==> src/rtl/bus_pkg.sv <==
// Shared types and constants for the bus cycle sequencer: FSM states,
// latched cycle controls, mirroring and I/O select helpers.
package bus_pkg;

  typedef enum logic [2:0] {
    IDLE   = 3'd0,
    SETUP  = 3'd1,
    ACCESS = 3'd2,
    HOLD   = 3'd3,
    DONE   = 3'd4
  } seq_state_t;

  localparam logic [16:0] MIRROR_MASK_DEFAULT = 17'h1F3FF;
  localparam logic [7:0]  UNMAPPED_READ_VALUE = 8'hFF;

  typedef struct packed {
    logic rw;
    logic ram_en;
    logic io_en;
    logic readonly;
  } cycle_ctl_t;

  function automatic logic [16:0] apply_mirror(input logic [16:0] addr,
                                               input logic        mirrored,
                                               input logic [16:0] mask);
    logic [16:0] result;
    if (mirrored) begin
      result = addr & mask;
    end else begin
      result = addr;
    end
    return result;
  endfunction

  // Returns {crtc, via, pia2, pia1}; a violated one-hot resolves to the highest priority chip.
  function automatic logic [3:0] select_io(input logic io_en,
                                           input logic pia1,
                                           input logic pia2,
                                           input logic via,
                                           input logic crtc);
    logic [3:0] sel;
    if (!io_en) begin
      sel = 4'b0000;
    end else if (pia1) begin
      sel = 4'b0001;
    end else if (pia2) begin
      sel = 4'b0010;
    end else if (via) begin
      sel = 4'b0100;
    end else if (crtc) begin
      sel = 4'b1000;
    end else begin
      sel = 4'b0000;
    end
    return sel;
  endfunction

endpackage

==> src/rtl/bus_cycle_sequencer_if.sv <==
// Bus-side signal bundle between the decoder/timing logic (master) and the
// cycle sequencer (slave), including SRAM and I/O chip strobes.
interface bus_cycle_sequencer_if;
  logic        cycle_start;
  logic [16:0] addr;
  logic        rw;
  logic        ram_enable;
  logic        io_enable;
  logic        pia1_enable;
  logic        pia2_enable;
  logic        via_enable;
  logic        crtc_enable;
  logic        is_mirrored;
  logic        is_readonly;
  logic [7:0]  ram_data_in;
  logic [7:0]  io_data_in;
  logic [16:0] ram_addr;
  logic        ram_ce_n;
  logic        ram_oe_n;
  logic        ram_we_n;
  logic        pia1_cs;
  logic        pia2_cs;
  logic        via_cs;
  logic        crtc_cs;
  logic        io_strobe;
  logic [7:0]  rd_data;
  logic        busy;
  logic        done;
  logic        write_blocked;
  logic        overrun;

  modport master (
    output cycle_start, addr, rw, ram_enable, io_enable, pia1_enable, pia2_enable,
           via_enable, crtc_enable, is_mirrored, is_readonly, ram_data_in, io_data_in,
    input  ram_addr, ram_ce_n, ram_oe_n, ram_we_n, pia1_cs, pia2_cs, via_cs, crtc_cs,
           io_strobe, rd_data, busy, done, write_blocked, overrun
  );

  modport slave (
    input  cycle_start, addr, rw, ram_enable, io_enable, pia1_enable, pia2_enable,
           via_enable, crtc_enable, is_mirrored, is_readonly, ram_data_in, io_data_in,
    output ram_addr, ram_ce_n, ram_oe_n, ram_we_n, pia1_cs, pia2_cs, via_cs, crtc_cs,
           io_strobe, rd_data, busy, done, write_blocked, overrun
  );
endinterface

==> src/rtl/bus_cycle_sequencer_strobe_counter.sv <==
// 4-bit loadable down-counter timing the ACCESS and HOLD phases; tc flags
// the last clock of the loaded interval.
module strobe_counter (
  input  logic       clk,
  input  logic       reset,
  input  logic       load,
  input  logic [3:0] load_value,
  input  logic       dec,
  output logic       tc
);
  logic [3:0] count_r;

  // Load has priority over decrement; the count parks at zero.
  always_ff @(posedge clk) begin
    if (reset) begin
      count_r <= 4'd0;
    end else if (load) begin
      count_r <= load_value;
    end else if (dec && (count_r != 4'd0)) begin
      count_r <= count_r - 4'd1;
    end else begin
      count_r <= count_r;
    end
  end

  assign tc = (count_r == 4'd1);
endmodule

==> src/rtl/bus_cycle_sequencer.sv <==
// Per-bus-cycle sequencer: latches address and decoder outputs on cycle_start,
// then drives timed SRAM or I/O strobes and returns registered read data.
module bus_cycle_sequencer
  import bus_pkg::*;
#(
  parameter int          RAM_CYCLES  = 2,
  parameter int          IO_CYCLES   = 4,
  parameter int          HOLD_CYCLES = 1,
  parameter logic [16:0] MIRROR_MASK = MIRROR_MASK_DEFAULT
) (
  input  logic                  clk,
  input  logic                  reset,
  bus_cycle_sequencer_if.slave  bus
);
  localparam logic HOLD_EN = (HOLD_CYCLES > 0);

  seq_state_t  state_r;
  cycle_ctl_t  ctl_r;
  logic [16:0] ram_addr_r;
  logic        ram_ce_n_r;
  logic        ram_oe_n_r;
  logic        ram_we_n_r;
  logic [3:0]  cs_r;
  logic        io_strobe_r;
  logic [7:0]  rd_data_r;
  logic        busy_r;
  logic        done_r;
  logic        write_blocked_r;
  logic        overrun_r;
  logic        cnt_load_s;
  logic [3:0]  cnt_value_s;
  logic        cnt_dec_s;
  logic        cnt_tc_s;

  // Counter load: access length on leaving SETUP, hold length on leaving ACCESS.
  always_comb begin
    cnt_load_s  = 1'b0;
    cnt_value_s = 4'd0;
    case (state_r)
      SETUP: begin
        cnt_load_s = 1'b1;
        if (ctl_r.io_en) begin
          cnt_value_s = 4'(IO_CYCLES);
        end else begin
          cnt_value_s = 4'(RAM_CYCLES);
        end
      end
      ACCESS: begin
        if (cnt_tc_s && HOLD_EN) begin
          cnt_load_s  = 1'b1;
          cnt_value_s = 4'(HOLD_CYCLES);
        end else begin
          cnt_load_s  = 1'b0;
        end
      end
      default: begin
        cnt_load_s  = 1'b0;
      end
    endcase
  end

  assign cnt_dec_s = (state_r == ACCESS) || (state_r == HOLD);

  strobe_counter u_counter (
    .clk        (clk),
    .reset      (reset),
    .load       (cnt_load_s),
    .load_value (cnt_value_s),
    .dec        (cnt_dec_s),
    .tc         (cnt_tc_s)
  );

  // Sequencer FSM; outputs are registered with the value for the state being entered.
  always_ff @(posedge clk) begin
    if (reset) begin
      state_r         <= IDLE;
      ctl_r           <= '0;
      ram_addr_r      <= 17'd0;
      ram_ce_n_r      <= 1'b1;
      ram_oe_n_r      <= 1'b1;
      ram_we_n_r      <= 1'b1;
      cs_r            <= 4'b0000;
      io_strobe_r     <= 1'b0;
      rd_data_r       <= UNMAPPED_READ_VALUE;
      busy_r          <= 1'b0;
      done_r          <= 1'b0;
      write_blocked_r <= 1'b0;
      overrun_r       <= 1'b0;
    end else begin
      overrun_r <= (state_r != IDLE) && bus.cycle_start;
      case (state_r)
        IDLE: begin
          done_r          <= 1'b0;
          write_blocked_r <= 1'b0;
          if (bus.cycle_start) begin
            ctl_r.rw       <= bus.rw;
            ctl_r.ram_en   <= bus.ram_enable;
            ctl_r.io_en    <= bus.io_enable;
            ctl_r.readonly <= bus.is_readonly;
            ram_addr_r     <= apply_mirror(bus.addr, bus.is_mirrored, MIRROR_MASK);
            ram_ce_n_r     <= ~bus.ram_enable;
            cs_r           <= select_io(bus.io_enable, bus.pia1_enable, bus.pia2_enable,
                                        bus.via_enable, bus.crtc_enable);
            busy_r         <= 1'b1;
            state_r        <= SETUP;
          end else begin
            state_r        <= IDLE;
          end
        end
        SETUP: begin
          if (ctl_r.ram_en) begin
            if (ctl_r.rw) begin
              ram_oe_n_r      <= 1'b0;
            end else if (ctl_r.readonly) begin
              write_blocked_r <= 1'b1;
            end else begin
              ram_we_n_r      <= 1'b0;
            end
          end else begin
            ram_oe_n_r <= 1'b1;
          end
          io_strobe_r <= ctl_r.io_en;
          state_r     <= ACCESS;
        end
        ACCESS: begin
          write_blocked_r <= 1'b0;
          if (cnt_tc_s) begin
            ram_oe_n_r  <= 1'b1;
            ram_we_n_r  <= 1'b1;
            io_strobe_r <= 1'b0;
            if (ctl_r.rw) begin
              if (ctl_r.ram_en) begin
                rd_data_r <= bus.ram_data_in;
              end else if (ctl_r.io_en) begin
                rd_data_r <= bus.io_data_in;
              end else begin
                rd_data_r <= UNMAPPED_READ_VALUE;
              end
            end else begin
              rd_data_r <= rd_data_r;
            end
            if (HOLD_EN) begin
              state_r <= HOLD;
            end else begin
              ram_ce_n_r <= 1'b1;
              cs_r       <= 4'b0000;
              done_r     <= 1'b1;
              busy_r     <= 1'b0;
              state_r    <= DONE;
            end
          end else begin
            state_r <= ACCESS;
          end
        end
        HOLD: begin
          if (cnt_tc_s) begin
            ram_ce_n_r <= 1'b1;
            cs_r       <= 4'b0000;
            done_r     <= 1'b1;
            busy_r     <= 1'b0;
            state_r    <= DONE;
          end else begin
            state_r    <= HOLD;
          end
        end
        DONE: begin
          done_r  <= 1'b0;
          state_r <= IDLE;
        end
        default: begin
          state_r <= IDLE;
        end
      endcase
    end
  end

  assign bus.ram_addr      = ram_addr_r;
  assign bus.ram_ce_n      = ram_ce_n_r;
  assign bus.ram_oe_n      = ram_oe_n_r;
  assign bus.ram_we_n      = ram_we_n_r;
  assign bus.pia1_cs       = cs_r[0];
  assign bus.pia2_cs       = cs_r[1];
  assign bus.via_cs        = cs_r[2];
  assign bus.crtc_cs       = cs_r[3];
  assign bus.io_strobe     = io_strobe_r;
  assign bus.rd_data       = rd_data_r;
  assign bus.busy          = busy_r;
  assign bus.done          = done_r;
  assign bus.write_blocked = write_blocked_r;
  assign bus.overrun       = overrun_r;
endmodule

==> src/flat_wrapper.sv <==
// flat-port wrapper written by rule: the top's interface ports become plain ports
module bus_cycle_sequencer_flat import bus_pkg::*;
#(
  parameter int          RAM_CYCLES  = 2,
  parameter int          IO_CYCLES   = 4,
  parameter int          HOLD_CYCLES = 1,
  parameter logic [16:0] MIRROR_MASK = MIRROR_MASK_DEFAULT
)
  (clk, reset, bus_cycle_start, bus_addr, bus_rw, bus_ram_enable, bus_io_enable, bus_pia1_enable, bus_pia2_enable, bus_via_enable, bus_crtc_enable, bus_is_mirrored, bus_is_readonly, bus_ram_data_in, bus_io_data_in, bus_ram_addr, bus_ram_ce_n, bus_ram_oe_n, bus_ram_we_n, bus_pia1_cs, bus_pia2_cs, bus_via_cs, bus_crtc_cs, bus_io_strobe, bus_rd_data, bus_busy, bus_done, bus_write_blocked, bus_overrun);
  bus_cycle_sequencer_if bus_i ();
  input  logic clk;
  input  logic reset;
  input wire logic [$bits(bus_i.cycle_start)-1:0] bus_cycle_start;
  input wire logic [$bits(bus_i.addr)-1:0] bus_addr;
  input wire logic [$bits(bus_i.rw)-1:0] bus_rw;
  input wire logic [$bits(bus_i.ram_enable)-1:0] bus_ram_enable;
  input wire logic [$bits(bus_i.io_enable)-1:0] bus_io_enable;
  input wire logic [$bits(bus_i.pia1_enable)-1:0] bus_pia1_enable;
  input wire logic [$bits(bus_i.pia2_enable)-1:0] bus_pia2_enable;
  input wire logic [$bits(bus_i.via_enable)-1:0] bus_via_enable;
  input wire logic [$bits(bus_i.crtc_enable)-1:0] bus_crtc_enable;
  input wire logic [$bits(bus_i.is_mirrored)-1:0] bus_is_mirrored;
  input wire logic [$bits(bus_i.is_readonly)-1:0] bus_is_readonly;
  input wire logic [$bits(bus_i.ram_data_in)-1:0] bus_ram_data_in;
  input wire logic [$bits(bus_i.io_data_in)-1:0] bus_io_data_in;
  output wire logic [$bits(bus_i.ram_addr)-1:0] bus_ram_addr;
  output wire logic [$bits(bus_i.ram_ce_n)-1:0] bus_ram_ce_n;
  output wire logic [$bits(bus_i.ram_oe_n)-1:0] bus_ram_oe_n;
  output wire logic [$bits(bus_i.ram_we_n)-1:0] bus_ram_we_n;
  output wire logic [$bits(bus_i.pia1_cs)-1:0] bus_pia1_cs;
  output wire logic [$bits(bus_i.pia2_cs)-1:0] bus_pia2_cs;
  output wire logic [$bits(bus_i.via_cs)-1:0] bus_via_cs;
  output wire logic [$bits(bus_i.crtc_cs)-1:0] bus_crtc_cs;
  output wire logic [$bits(bus_i.io_strobe)-1:0] bus_io_strobe;
  output wire logic [$bits(bus_i.rd_data)-1:0] bus_rd_data;
  output wire logic [$bits(bus_i.busy)-1:0] bus_busy;
  output wire logic [$bits(bus_i.done)-1:0] bus_done;
  output wire logic [$bits(bus_i.write_blocked)-1:0] bus_write_blocked;
  output wire logic [$bits(bus_i.overrun)-1:0] bus_overrun;
  assign bus_i.cycle_start = bus_cycle_start;
  assign bus_i.addr = bus_addr;
  assign bus_i.rw = bus_rw;
  assign bus_i.ram_enable = bus_ram_enable;
  assign bus_i.io_enable = bus_io_enable;
  assign bus_i.pia1_enable = bus_pia1_enable;
  assign bus_i.pia2_enable = bus_pia2_enable;
  assign bus_i.via_enable = bus_via_enable;
  assign bus_i.crtc_enable = bus_crtc_enable;
  assign bus_i.is_mirrored = bus_is_mirrored;
  assign bus_i.is_readonly = bus_is_readonly;
  assign bus_i.ram_data_in = bus_ram_data_in;
  assign bus_i.io_data_in = bus_io_data_in;
  assign bus_ram_addr = bus_i.ram_addr;
  assign bus_ram_ce_n = bus_i.ram_ce_n;
  assign bus_ram_oe_n = bus_i.ram_oe_n;
  assign bus_ram_we_n = bus_i.ram_we_n;
  assign bus_pia1_cs = bus_i.pia1_cs;
  assign bus_pia2_cs = bus_i.pia2_cs;
  assign bus_via_cs = bus_i.via_cs;
  assign bus_crtc_cs = bus_i.crtc_cs;
  assign bus_io_strobe = bus_i.io_strobe;
  assign bus_rd_data = bus_i.rd_data;
  assign bus_busy = bus_i.busy;
  assign bus_done = bus_i.done;
  assign bus_write_blocked = bus_i.write_blocked;
  assign bus_overrun = bus_i.overrun;
  bus_cycle_sequencer #(.RAM_CYCLES(RAM_CYCLES), .IO_CYCLES(IO_CYCLES), .HOLD_CYCLES(HOLD_CYCLES), .MIRROR_MASK(MIRROR_MASK)) u_core (.clk(clk), .reset(reset), .bus(bus_i));
endmodule
==> config.mk <==
export PLATFORM = asap7
export DESIGN_NAME = bus_cycle_sequencer_flat
export DESIGN_NICKNAME = d
export VERILOG_FILES = /design/src/rtl/bus_pkg.sv /design/src/rtl/bus_cycle_sequencer_if.sv /design/src/rtl/bus_cycle_sequencer_strobe_counter.sv /design/src/rtl/bus_cycle_sequencer.sv /design/src/flat_wrapper.sv
export SDC_FILE = /design/constraint.sdc
export NUM_CORES = 1
export LEC_CHECK = 0
export BUFFER_PORTS_ARGS = -buffer_cell BUFx4_ASAP7_75t_R
export CAP_MARGIN = 10
export CORE_MARGIN = 1.2
export CORE_UTILIZATION = 52
export CORNER = TC
export DETAILED_ROUTE_END_ITERATION = 12
export GPL_TIMING_DRIVEN = 0
export HOLD_SLACK_MARGIN = 15.0
export PLACE_DENSITY = 0.81
export SLEW_MARGIN = 30
export SYNTH_ARGS = -nofsm -noshare
export SYNTH_HDL_FRONTEND = slang
export SYNTH_SLANG_ARGS = --single-unit
==> constraint.sdc <==
# times in ps, capacitances in fF
create_clock -name clk -period 301 [get_ports clk]
set_clock_uncertainty 15 [all_clocks]
set_input_delay 15.05 -clock clk [delete_from_list [all_inputs] [get_ports clk]]
set_output_delay 15.05 -clock clk [all_outputs]
set_load 10 [all_outputs]
### After elaboration in Yosys (flattened, before gate mapping)

Cells that the tools add are included.

* bits in registers: 48
* input port bits: 45
* output and inout port bits: 37
* logic and storage cells: 94

* add/sub/neg operators: 1
* equal/unequal tests: 13
* mux-type cells: 41
* bitwise logic cells: 1
* reduce and logical (&&, ||, !) cells: 21

Operators with widths (count)
* $mux W4: 9
* $mux W1: 16
* $mux W8: 2
* $pmux W1 S2: 8
* $mux W12: 1
* $pmux W3 S4: 1
* $reduce_bool A2 Y1: 5
* $reduce_and A3 Y1: 3
* $ne A2 B1 Y1 const B: 4
* $pmux W4 S2: 1
* $eq A3 B2 Y1 const B: 2
* $mux W3: 2
* $ne A2 B2 Y1 const B: 3
* $pmux W3 S2: 1
* $reduce_and A2 Y1: 3
* $reduce_and A5 Y1: 1
* $eq A4 B1 Y1 const B: 1
* $reduce_and A4 Y1: 1
* $reduce_bool A4 Y1: 1
* $reduce_or A2 Y1: 2
* $sub A4 B1 Y4 const B: 1
* $eq A3 B1 Y1 const B: 1
* $eq A3 B3 Y1 const B: 1
* $logic_not A3 Y1: 1
* other kinds (5): 6

### Depth between registers and ports, before layout

Gate-level depths: netlist of the first run.

* depth after elaboration: 7
* depth in mapped cells: 7
* gate-level depth less buffers: 4

### By module

From an unflattened synthesis of the first run, not the netlist that was laid out.

* cells, all modules: 267
* area total of the unflattened synthesis: 32.601 um^2

By module, submodules not included
* bus_cycle_sequencer: times used 1, cells each 238, area each 29.145 um^2, seq. area each 12.830 um^2
* strobe_counter: times used 1, cells each 29, area each 3.455 um^2, seq. area each 1.166 um^2

### Worst setup path before layout of the first run

Ideal clock, no wire load.

* kind: register -> register
* start: reg u_core.u_counter.count_r[1]
* end: reg u_core.rd_data_r[7] (netlist: u_core.bus.rd_data[7])
* setup time: 15.8 ps
* arrival time: 214.8 ps
* data required time: 270.2 ps
* path slack: 55.4 ps
* cell stages (with the launch flop): 6
* path buffers: 1
* period minus slack after synthesis: 245.6 ps
* path through: DFFHQNx1 > AND3x4 > AND5x2 > BUFx6f > AND4x1 > OR3x2

* word-level cells in the longest chain between the ends: 2

RTL lines
* start, declared: line bus_cycle_sequencer_strobe_counter.sv:11 `logic [3:0] count_r;`
* start signal, assigned: line bus_cycle_sequencer_strobe_counter.sv:18 `count_r <= load_value;`
* start signal, assigned: line bus_cycle_sequencer_strobe_counter.sv:20 `count_r <= count_r - 4'd1;`
* start signal, assigned: line bus_cycle_sequencer_strobe_counter.sv:22 `count_r <= count_r;`
* $eq A4 B1 Y1: line bus_cycle_sequencer_strobe_counter.sv:26 `assign tc = (count_r == 4'd1);`
* $reduce_and A3 Y1 (no line)
* end signal, assigned: line bus_cycle_sequencer.sv:133 `rd_data_r <= bus.ram_data_in;`
* end signal, assigned: line bus_cycle_sequencer.sv:135 `rd_data_r <= bus.io_data_in;`
* end signal, assigned: line bus_cycle_sequencer.sv:140 `rd_data_r <= rd_data_r;`
* end, declared: line bus_cycle_sequencer.sv:25 `logic [7:0] rd_data_r;`

No other way between the ends.
A chain may end at the register's enable or synchronous reset.

### Final worst setup path of the first run

* start: reg u_core.state_r[2]
* end: reg u_core.cs_r[0]

* word-level cells in the longest chain between the ends: 3
* elaborated cells on any way between the ends: 7
* those cells by class: eq/ne: 3; mux: 1; reduce/logical: 3

RTL lines
* start, declared: line bus_cycle_sequencer.sv:17 `seq_state_t state_r;`
* start signal, assigned: line bus_cycle_sequencer.sv:76 `state_r <= IDLE;`
* start signal, assigned: line bus_cycle_sequencer.sv:105 `state_r <= SETUP;`
* start signal, assigned: line bus_cycle_sequencer.sv:107 `state_r <= IDLE;`
* $eq A3 B2 Y1 or $logic_not A3 Y1 (tied branches): line bus_cycle_sequencer.sv:91 `case (state_r)`
* $ne A2 B1 Y1 (no line), or another cell as far along
* $reduce_and A3 Y1 (no line)
* end signal, assigned: line bus_cycle_sequencer.sv:102 `cs_r <= select_io(bus.io_enable, bus.pia1_enable, bus.pia2_enable,`
* end, declared: line bus_cycle_sequencer.sv:23 `logic [3:0] cs_r;`

Parallel ways exist; a longest one is shown, timed or not.

==> flow_summary.toml, run 1 <==
[power]
total_power_mw = 0.444
static_leakage_nw = 52.8
power.net_switching_mw = 0.143
fraction_of_power_consumed_by_sequential_logic_pct = 46.7
pwr-share-clk_pct = 18.2
p_sw_share_pct = 32.2
cellInternalPower_mw = 0.301
pwr-share-comb_pct = 35.1
vdd_drop_max_uv = 2930
power_per_cell_area_nw_per_um2 = 8660

[synth]
mappedNetlistNets = 322
synth_fa_ha_area_share_pct = 0
postSynth.topFlopCell = "DFFHQNx1"
post_synthesis_mean_instance_area_sq_um = 0.123
synthesis.area_sq_um = 34.0
synth_cells = 277
synth_compound_gate_area_share_pct = 17.4
synth_comb_area_leader = "simple AND/OR/NAND/NOR gates"
synthDistinctLibCells = 30
yosysSeqAreaShare_pct = 41.1
fraction_of_synthesis_flops_using_an_asynchronous_set_or_reset_pin_pct = 0
ys_ff_latch = 48
post_synth_xor_area_fraction_pct = 0
synth-simple-area-share_pct = 29.4
ys_warn_count = 1

[timing]
tns_ps = 0
finalCriticalPeriod_ps = 285
number_of_pins_exceeding_their_max_slew_limit_in_the_final_report = 0
slew_headroom_pct = 76.0
min_period_over_period_pct = 94.8
final-hold-violation-count = 0
grt_setup_unrepaired = "false"
setup_viol = 0
fmax_ghz = 3.50
worstMarginPinSlew_ps = 76.9

[drt]
detail_route.drc_violations = 0
firstDrtPassIters = 3
m4_wirelength_um = 73
routed_antenna_nets = 0
post_drt_wl_per_cell_um = 1.65
dr_total_vias = 3115
wl_m2_um = 307
m3_wire_length_um = 417
initialDrtViolationCount = 65
finalWirelength_um = 851
top_signal_layer_used = "M5"
route.detailed.vias_per_inst = 6.03

[floorplanning]
floorplan.core_area_sq_um = 62.6
die_area_sq_um = 110
initial_utilization_pct = 54.4
chipWidth_um = 10.5
std_cell_rows = 29
floorplan.io_pins = 82
die-height_um = 10.5

[cts]
clock_latency_ps = 58
cts.sinks = 48
clock_path_buffers = 2
clock_tree_from_tritoncts = "done"
htree_levels = 2
cts_inserted_buffers = 5
cts_root_buffer = "BUFx2"
cts_setup_buffers = 0
clk_transition_reported_paths_ps = 45

[cells_and_area]
n_diodes = 0
final_cell_area_sq_um = 51.3
final_net_count = 504
drive_gt1_share_pct = 61.9
fin_util_pct = 82.0
layoutNonFillerInstCount = 517
syn_to_final_growth_pct = 50.9

[placement]
io_buffer_count = 81
place_inst = 416
place.gp.congestion = 0.522
placedInstanceArea_sq_um = 44.0
total_half_perimeter_wirelength_after_legalization_and_detailed_placement_um = 565

[worst_setup_path]
worst_r2r_path_depth = 8
worst_r2r_endpoint = "u_core.cs_r[0]$_SDFFE_PP0P_"
critical_path.startpoint_type = "flop"
crit_arrival_ps = 321
r2r_start = "u_core.state_r[2]$_SDFF_PP0_"
regToRegSetupSlack_ps = 16
critPathRequiredTime_ps = 336
critPathMaxFanout = 10
path_class = "reg2reg"
capturing_element_type_of_the_critical_path = "flop"

[grt]
number_of_global_route_vias_before_repair = 3111
grt_first_pass_wirelength_um = 1400
grt_max_degree = 15
globalRouteOverflowTotal = 0
global_route.usage.total_pct = 9.73

[worst_hold_path]
min_delay_path_depth = 5
worst_hold_startpoint = "reset"
worst_hold_path_type = "in2reg"
worst_hold_path.endpoint = "u_core.state_r[1]$_SDFF_PP0_"

[flow_run]
drv_cap = 0

[status]
run_status = "finished, final reports clean"
final cells by class:
cell class,count,area [sq um]
buffer,18,1.71
clock buffer,5,0.365
clock inverter,2,0.146
fill,301,11.2
inverter,53,2.38
multi-input combinational,158,15.9
sequential,48,14.0
tap,58,1.69
timing repair buffer,175,15.1
sequential cells by signal, summed over array words and instances, names as in the netlist, 3 cells and up:
name	cells
u_core.state_r	3
u_core.cs_r	4
u_core.ctl_r	4
u_core.u_counter.count_r	4
u_core.bus.rd_data	8
u_core.bus.ram_addr	17
per-layer routing:
layer  GRT usage (%)  up-vias
M4              2.96       53
M5              3.75        0
M7                 0        -
M1                 -     1294
M6                 0        0
M2              20.0     1583
M3              20.5      185
kinds of logic (layout without fill, tap and decap cells):
kind of cell | Yosys count | count (layout)
flip-flops | 48 | 48
buffers and inverters | 71 | 253
AO/OA/AOI/OAI | 54 | 54
AND/OR/NAND/NOR | 104 | 104
synth_stat cells (6+ instances only):
library cell,count,area share [%]
OR2x2,24,6.2
AND2x2,6,1.5
OA21x2,17,5.1
OR3x1,19,4.9
INVx1,50,6.4
NAND2x1,8,2.1
AND3x1,11,2.8
BUFx2,9,1.9
DFFHQNx1,48,41
OR3x2,7,2.1
OA211x2,24,8.2
AND4x1,12,3.6
critical path: stages, from the launching register on:
cell      delay, ps
DFFHQNx1         85
AND4x1           38
BUFx3            27
BUFx4f           28
AND3x1           26
BUFx2            18
INVx1             8
AOI21x1          11
BUFx2            21
per-stage QoR:
step / hold WS [ps] / setup slack (ps)
3_5_place_dp: 38.3 / 39.3
2_1_floorplan: 13.1 / 55.4
4_1_cts: 15.0 / 18.1
3_3_place_gp: 37.5 / 41.8
6_report: 17.7 / 15.6
5_1_grt: 16.8 / 9.36
power by group through the flow:
| stage | Combinational, mW | Sequential, mW | Clock [mW] |
|---|---|---|---|
| 6_report | 0.156 | 0.208 | 0.0809 |
| 5_1_grt | 0.161 | 0.208 | 0.0867 |
| 4_1_cts | 0.153 | 0.208 | 0.0815 |
| 3_5_place_dp | 0.132 | 0.216 | 0 |
| 3_3_place_gp | 0.131 | 0.216 | 0 |
| 2_1_floorplan | 0.0952 | 0.215 | 0 |
repair_timing:
| item | 4_1_cts | 5_1_grt |
|---|---|---|
| endpoints found under the hold margin | 45 | 6 |
| resized for setup | 0 | 0 |
| hold buffers | 88 | 6 |
worst max-delay path by stage:
stage / slack, ps / startpoint / endpoint / depth (start not counted)
3_5_place_dp: 39 / u_core.state_r[2]$_SDFF_PP0_ / u_core.bus.done$_SDFFE_PP0P_ / 4
4_1_cts: 18 / u_core.state_r[2]$_SDFF_PP0_ / u_core.cs_r[0]$_SDFFE_PP0P_ / 8
6_report: 16 / u_core.state_r[2]$_SDFF_PP0_ / u_core.cs_r[0]$_SDFFE_PP0P_ / 8
3_3_place_gp: 42 / u_core.state_r[2]$_SDFF_PP0_ / u_core.bus.ram_ce_n$_SDFFE_PP1P_ / 4
5_1_grt: 9 / u_core.state_r[2]$_SDFF_PP0_ / u_core.cs_r[0]$_SDFFE_PP0P_ / 8
2_1_floorplan: 55 / u_core.u_counter.count_r[1]$_SDFFE_PP0P_ / u_core.bus.rd_data[7]$_SDFFE_PP1P_ / 5
layout by cell type, fill, tap and decap left out:
| master | n |
|---|---|
| OR3x1 | 19 |
| AND5x2 | 1 |
| AOI22x1 | 1 |
| INVx3 | 3 |
| NAND2x1 | 8 |
| AND2x2 | 6 |
| INVx2 | 2 |
| OR5x1 | 4 |
| DFFHQNx1 | 48 |
| AOI21x1 | 4 |
| AO21x1 | 5 |
| AND4x1 | 12 |
| OR4x1 | 4 |
| AND3x4 | 1 |
| BUFx4 | 81 |
| OR3x2 | 7 |
| AO32x1 | 1 |
| OA21x2 | 17 |
| NOR2x1 | 4 |
| BUFx6f | 4 |
| BUFx2 | 108 |
| INVx1 | 50 |
| OR2x2 | 24 |
| AND4x2 | 1 |
| NAND3x1 | 1 |
| OA211x2 | 24 |
| AND3x1 | 11 |
| AND5x1 | 1 |
| OAI21x1 | 2 |
| BUFx4f | 1 |
| BUFx3 | 4 |
(Power assumes the default switching activity.)
==> inputs of run 2 (changes only) <==
--- a/config.mk
+++ b/config.mk
@@ -5,15 +5,16 @@
 export SDC_FILE = /design/constraint.sdc
 export NUM_CORES = 1
 export LEC_CHECK = 0
+export ABC_AREA = 1
 export BUFFER_PORTS_ARGS = -buffer_cell BUFx4_ASAP7_75t_R
 export CAP_MARGIN = 10
 export CORE_MARGIN = 1.2
-export CORE_UTILIZATION = 52
+export CORE_UTILIZATION = 53
 export CORNER = TC
 export DETAILED_ROUTE_END_ITERATION = 12
 export GPL_TIMING_DRIVEN = 0
 export HOLD_SLACK_MARGIN = 15.0
-export PLACE_DENSITY = 0.81
+export PLACE_DENSITY = 0.82
 export SLEW_MARGIN = 30
 export SYNTH_ARGS = -nofsm -noshare
 export SYNTH_HDL_FRONTEND = slang
==> run 2 against run 1 <==
Sequential share of layout area is 1.9 points lower. Flip-flop and latch count unchanged. Global-route usage up 0.16 points. Synthesized cell count is 3.2% higher. Design area increased by 7.7%. Register-to-register slack lost 10 ps. Critical endpoint is now u_core.bus.ram_addr[7]$_SDFFE_PP0P_. Largest cell class unchanged. Highest routed layer unchanged.
==> flow_summary.toml, run 2 <==
[synth]
yosysSeqAreaShare_pct = 39.0
fraction_of_synthesis_flops_using_an_asynchronous_set_or_reset_pin_pct = 0
mappedNetlistNets = 331
postSynth.topFlopCell = "DFFHQNx1"
synthesis.area_sq_um = 35.9
ys_ff_latch = 48
netlist.area_leader.share_pct = 39.0
post_synthesis_mean_instance_area_sq_um = 0.125
leading_post_synthesis_cells_by_instance_count = "INVx1 (53), DFFHQNx1 (48), AOI21x1 (36), NAND2x1 (29), OAI21x1 (29)"
synthDistinctLibCells = 30
synth_cells = 286
synth_most_common_cell = "INVx1"
synth_top_cells_by_area = "DFFHQNx1 (39%), AOI21x1 (12%), OAI21x1 (9.4%)"
ys_warn_count = 1
netlist.top_cell.by_area = "DFFHQNx1"

[drt]
detail_route.drc_violations = 0
firstDrtPassIters = 4
routed_antenna_nets = 0
dr_total_vias = 3207
post_drt_wl_per_cell_um = 1.68
finalWirelength_um = 928
route.detailed.vias_per_inst = 5.81
initialDrtViolationCount = 68

[cts]
clk_transition_reported_paths_ps = 45
cts_inserted_buffers = 5
clock_path_buffers = 2
cts_root_buffer = "BUFx2"
clock_latency_ps = 57
clock_tree_from_tritoncts = "done"
cts.sinks = 48
htree_levels = 2

[floorplanning]
die-height_um = 10.6
initial_utilization_pct = 56.2
chipWidth_um = 10.6
die_area_sq_um = 113
floorplan.io_pins = 82
std_cell_rows = 29
floorplan.core_area_sq_um = 63.8

[timing]
number_of_pins_exceeding_their_max_slew_limit_in_the_final_report = 0
min_period_over_period_pct = 98.2
finalCriticalPeriod_ps = 296
fmax_ghz = 3.38
setup_viol = 0
slew_headroom_pct = 78.4
layout_setup_ws_ps = 5.34
worstMarginPinSlew_ps = 69.2
fin_worst_hold_slack_ps = 16.7
final-hold-violation-count = 0

[cells_and_area]
final_net_count = 538
syn_to_final_growth_pct = 54.0
fin_util_pct = 86.6
max_reg_flops = 17
n_diodes = 0
drive_gt1_share_pct = 52.4
commonest_cells_after_routing_fill_and_taps_aside = "BUFx2 (130), BUFx4 (81), INVx1 (53)"
layoutNonFillerInstCount = 552
final_common_cell = "BUFx2"
layout.filler_cells = 248

[worst_setup_path]
critPathMaxFanout = 10
capturing_element_type_of_the_critical_path = "flop"
worst_r2r_path_depth = 8
worst_r2r_endpoint = "u_core.bus.ram_addr[7]$_SDFFE_PP0P_"
crit_arrival_ps = 326
regToRegSetupSlack_ps = 5
path_class = "reg2reg"
critical_path.startpoint_type = "flop"
critPathLaunch = "u_core.state_r[1]$_SDFF_PP0_"
r2r_start = "u_core.state_r[1]$_SDFF_PP0_"
critPathRequiredTime_ps = 332

[power]
power_per_cell_area_nw_per_um2 = 9210
vdd_drop_max_uv = 3130
pwr-share-clk_pct = 19.0
total_power_mw = 0.509
p_sw_share_pct = 35.2
power.net_switching_mw = 0.179
static_leakage_nw = 53.3
cellInternalPower_mw = 0.330
fraction_of_power_consumed_by_sequential_logic_pct = 42.8
pwr-share-comb_pct = 38.2

[placement]
place.gp.congestion = 0.544
io_buffer_count = 80
place_inst = 424
dp_slack_ps = 10.0
total_half_perimeter_wirelength_after_legalization_and_detailed_placement_um = 574

[worst_hold_path]
worst_hold_startpoint = "bus_addr[3]"
min_delay_path_depth = 6
worst_hold_path.endpoint = "u_core.bus.ram_addr[3]$_SDFFE_PP0P_"
worst_hold_path_type = "in2reg"

[grt]
grt_first_pass_wirelength_um = 1430
globalRouteOverflowTotal = 0
number_of_global_route_vias_before_repair = 3103
grt_max_degree = 15
global_route.usage.total_pct = 9.89

[status]
run_status = "finished, final reports clean"

[flow_run]
drv_cap = 0
==> run 2: worst max-delay path by stage <==
stage / to / cells after the start / slack [ps]
floorplan: u_core.cs_r[0]$_SDFFE_PP0P_ / 8 / 35
global placement: u_core.cs_r[0]$_SDFFE_PP0P_ / 8 / 14
detailed placement: u_core.cs_r[2]$_SDFFE_PP0P_ / 8 / 10
CTS: u_core.cs_r[2]$_SDFFE_PP0P_ / 8 / 7
global route: u_core.bus.ram_addr[7]$_SDFFE_PP0P_ / 8 / -2
finish: u_core.bus.ram_addr[7]$_SDFFE_PP0P_ / 8 / 5
==> run 2: through the flow <==
stage / instance area, sq um / TNS (ps)
3_5_place_dp: 45.7 / 0
3_3_place_gp: 45.7 / 0
6_report: 55.3 / 0
2_1_floorplan: 35.9 / 0
5_1_grt: 55.3 / -1.72
4_1_cts: 53.8 / 0
==> run 2: per-layer routing <==
metal | routed length [um] | up-vias | track usage, %
M1 | - | 1314 | -
M2 | 317 | 1654 | 20.4
M3 | 483 | 185 | 20.5
M4 | 76 | 54 | 3.03
M5 | 51 | 0 | 3.93
M6 | 0 | 0 | 0
M7 | 0 | - | 0
==> run 2: layout make-up <==
| type | instances | area [sq um] | area share (%) |
|---|---|---|---|
| Multi-Input combinational cell | 168 | 17.7 | 32.1 |
| Sequential cell | 48 | 14.0 | 25.4 |
| Clock inverter | 1 | 0.0729 | 0.132 |
| Inverter | 56 | 2.51 | 4.54 |
| Tap cell | 58 | 1.69 | 3.06 |
| Buffer | 14 | 1.63 | 2.95 |
| Clock buffer | 7 | 0.642 | 1.16 |
| Timing Repair Buffer | 200 | 17.0 | 30.7 |
==> run 2: cell families after synthesis <==
group	after synthesis	share of synthesized area, %
buffers and inverters	70	11.5
AO/OA/AOI/OAI	97	29.9
AND/OR/NAND/NOR	69	18.7
flip-flops	48	39.0
XOR/XNOR	2	0.894
==> run 2: repair_timing <==
action / CTS / global route
endpoints found under the setup margin: 0 / 18
setup buffers: 0 / 3
hold buffers: 101 / 16
resized for setup: 0 / 2
hold endpoints to repair: 40 / 13
==> run 2: power groups by stage <==
stage	logic [mW]	clock network [mW]	registers, mW
finish	0.194	0.0966	0.218
global route	0.202	0.101	0.219
CTS	0.186	0.0967	0.218
detailed placement	0.159	0	0.226
global placement	0.158	0	0.226
floorplan	0.119	0	0.225
==> run 2: worst max-delay path, cell delays in order (launching register included) <==
cell and delay, ps:
DFFHQNx2 85, INVx3 26, NOR2x2 20, NAND2x2 26, BUFx3 38, OAI21x1 14
BUFx2 24, AOI21x1 12, BUFx2 20
==> inputs of run 3 (changes only) <==
--- a/config.mk
+++ b/config.mk
@@ -9,12 +9,11 @@
 export BUFFER_PORTS_ARGS = -buffer_cell BUFx4_ASAP7_75t_R
 export CAP_MARGIN = 10
 export CORE_MARGIN = 1.2
-export CORE_UTILIZATION = 53
+export CORE_UTILIZATION = 32
 export CORNER = TC
 export DETAILED_ROUTE_END_ITERATION = 12
 export GPL_TIMING_DRIVEN = 0
 export HOLD_SLACK_MARGIN = 15.0
-export PLACE_DENSITY = 0.82
 export SLEW_MARGIN = 30
 export SYNTH_ARGS = -nofsm -noshare
 export SYNTH_HDL_FRONTEND = slang
==> run 3 against run 2 <==
Die area up 49%. Register-to-register slack improved by 5 ps. Design area is 2.0% higher. Clock power is 34% higher. Fmax rose by 1.7%. Flip-flop and latch count unchanged. Critical endpoint unchanged. Final cell count is 3.8% higher. Combinational power about the same. Power rose by 5.8%. Sequential share of layout area is 0.46 points lower. Non-clock buffer count increased by 3. Critical path depth unchanged.
==> flow_summary.toml, run 3 (synthesis gave the netlist of run 2 again) <==
[floorplanning]
die-height_um = 13.0
chipWidth_um = 13.0
initial_utilization_pct = 33.2
die_area_sq_um = 169
floorplan.core_area_sq_um = 108
std_cell_rows = 38
floorplan.io_pins = 82

[cts]
cts_root_buffer = "BUFx2"
cts_inserted_buffers = 5
clock_latency_ps = 57
clock_path_buffers = 2
clock_tree_from_tritoncts = "done"
cts_setup_buffers = 0
cts.sinks = 48
htree_levels = 2
clk_transition_reported_paths_ps = 45

[power]
power_per_cell_area_nw_per_um2 = 9560
power.net_switching_mw = 0.180
pwr-share-comb_pct = 35.6
total_power_mw = 0.539
vdd_drop_max_uv = 3740
p_sw_share_pct = 33.4
pwr-share-clk_pct = 24.0
cellInternalPower_mw = 0.359
fraction_of_power_consumed_by_sequential_logic_pct = 40.4
static_leakage_nw = 54.0

[worst_setup_path]
crit_arrival_ps = 323
worst_path_max_delay_cell = "DFFHQNx2"
critPathRequiredTime_ps = 333
path_class = "reg2reg"
critPathMaxFanout = 10
critical_path.startpoint_type = "flop"
capturing_element_type_of_the_critical_path = "flop"
critical_path.max_stage_delay_ps = 83
critical_path.cell_chain = "NAND2x2 -> NOR2x2 -> NAND2x2 -> BUFx3 -> OAI21x1 -> BUFx2 -> AOI21x1 -> BUFx2"
worst_r2r_path_depth = 8

[timing]
min_period_over_period_pct = 96.6
setup_viol = 0
final-hold-violation-count = 0
grt_setup_unrepaired = "false"
worstMarginPinSlew_ps = 70.6
slew_headroom_pct = 77.9
finalCriticalPeriod_ps = 291
number_of_pins_exceeding_their_max_slew_limit_in_the_final_report = 0
fmax_ghz = 3.44
tns_ps = 0

[grt]
grt_first_pass_wirelength_um = 1370
globalRouteOverflowTotal = 0
number_of_global_route_vias_before_repair = 3025
global_route.usage.total_pct = 6.25
grt_max_degree = 16

[cells_and_area]
n_diodes = 0
syn_to_final_growth_pct = 57.1
final_common_cell = "BUFx2"
max_reg_flops = 17
final_net_count = 541
fin_util_pct = 52.2
layout.filler_cells = 587
commonest_cells_after_routing_fill_and_taps_aside = "BUFx2 (135), BUFx4 (81), INVx1 (53)"
final-seq-area_sq_um = 14.0
multi_input_area_sq_um = 17.7
drive_gt1_share_pct = 52.9

[drt]
finalWirelength_um = 874
detail_route.drc_violations = 0
routed_antenna_nets = 0
initialDrtViolationCount = 21
firstDrtPassIters = 2
route.detailed.vias_per_inst = 5.36
dr_total_vias = 3070
post_drt_wl_per_cell_um = 1.53

[placement]
io_buffer_count = 80
place.gp.congestion = 0.537
total_half_perimeter_wirelength_after_legalization_and_detailed_placement_um = 611

[worst_hold_path]
min_delay_path_depth = 6
worst_hold_path_type = "in2reg"

[status]
run_status = "finished, final reports clean"

[flow_run]
drv_cap = 0
## run 3: changes by cell type in the layout (fill, tap and decap cells not counted), sizes merged
cell  previous run  this run
BUF            221       224
## run 3: critical path: cells and delay by family, from the launching register on
| kind | cells | cell delay (ps) |
|---|---|---|
| DFF | 1 | 83 |
| and+or+nand+nor | 3 | 75 |
| buffers and inverters | 3 | 81 |
| AOI/OAI and AO/OA | 2 | 25 |
## run 3: through the flow
stage / instances / instance area (sq um) / hold WS, ps / setup slack (ps)
after floorplan: 286 / 35.9 / 6.98 / 35.2
after global placement: 442 / 46.3 / 32.6 / 13.2
after detailed placement: 442 / 46.3 / 33.0 / 13.8
after CTS: 552 / 54.8 / -17.7 / 7.52
after global routing: 573 / 56.4 / 15.5 / 1.82
final: 573 / 56.4 / 16.8 / 10.2
## run 3: final timing paths
kind                                       from  slack, ps                                  end
max reg2reg        u_core.state_r[0]$_SDFF_PP0_         10  u_core.bus.ram_addr[7]$_SDFFE_PP0P_
max                u_core.state_r[0]$_SDFF_PP0_         10  u_core.bus.ram_addr[7]$_SDFFE_PP0P_
min reg2reg  u_core.bus.rd_data[7]$_SDFFE_PP1P_         34   u_core.bus.rd_data[7]$_SDFFE_PP1P_
min                          bus_ram_data_in[6]         17   u_core.bus.rd_data[6]$_SDFFE_PP1P_
## run 3: layer usage
layer	wire (um)	GRT usage, %	vias up
M7	0	0	-
M6	0	0	0
M5	32	1.96	0
M4	81	2.88	38
M3	411	12.0	125
M2	348	13.8	1588
M1	-	-	1319
## run 3: cell type report
type,instances,share of cell area (%)
plain buffers,14,2.90
clock buffers,7,1.79
clock inverters,1,0.129
inverters,56,4.45
multi-input cells,168,31.5
flip-flops and latches,48,24.9
well taps,76,3.93
repair buffers,203,30.4
## run 3: power groups by stage
stage	combinational [mW]	clock [mW]	sequential (mW)
detailed placement	0.160	0	0.226
CTS	0.187	0.132	0.217
finish	0.192	0.129	0.218
global route	0.199	0.137	0.219
floorplan	0.119	0	0.225
global placement	0.160	0	0.226
## run 3: timing repair
| action | CTS | global route |
|---|---|---|
| endpoints found under the setup margin | 0 | 8 |
| endpoints found under the hold margin | 40 | 21 |
| hold buffers | 102 | 21 |
| resized for setup | 0 | 3 |
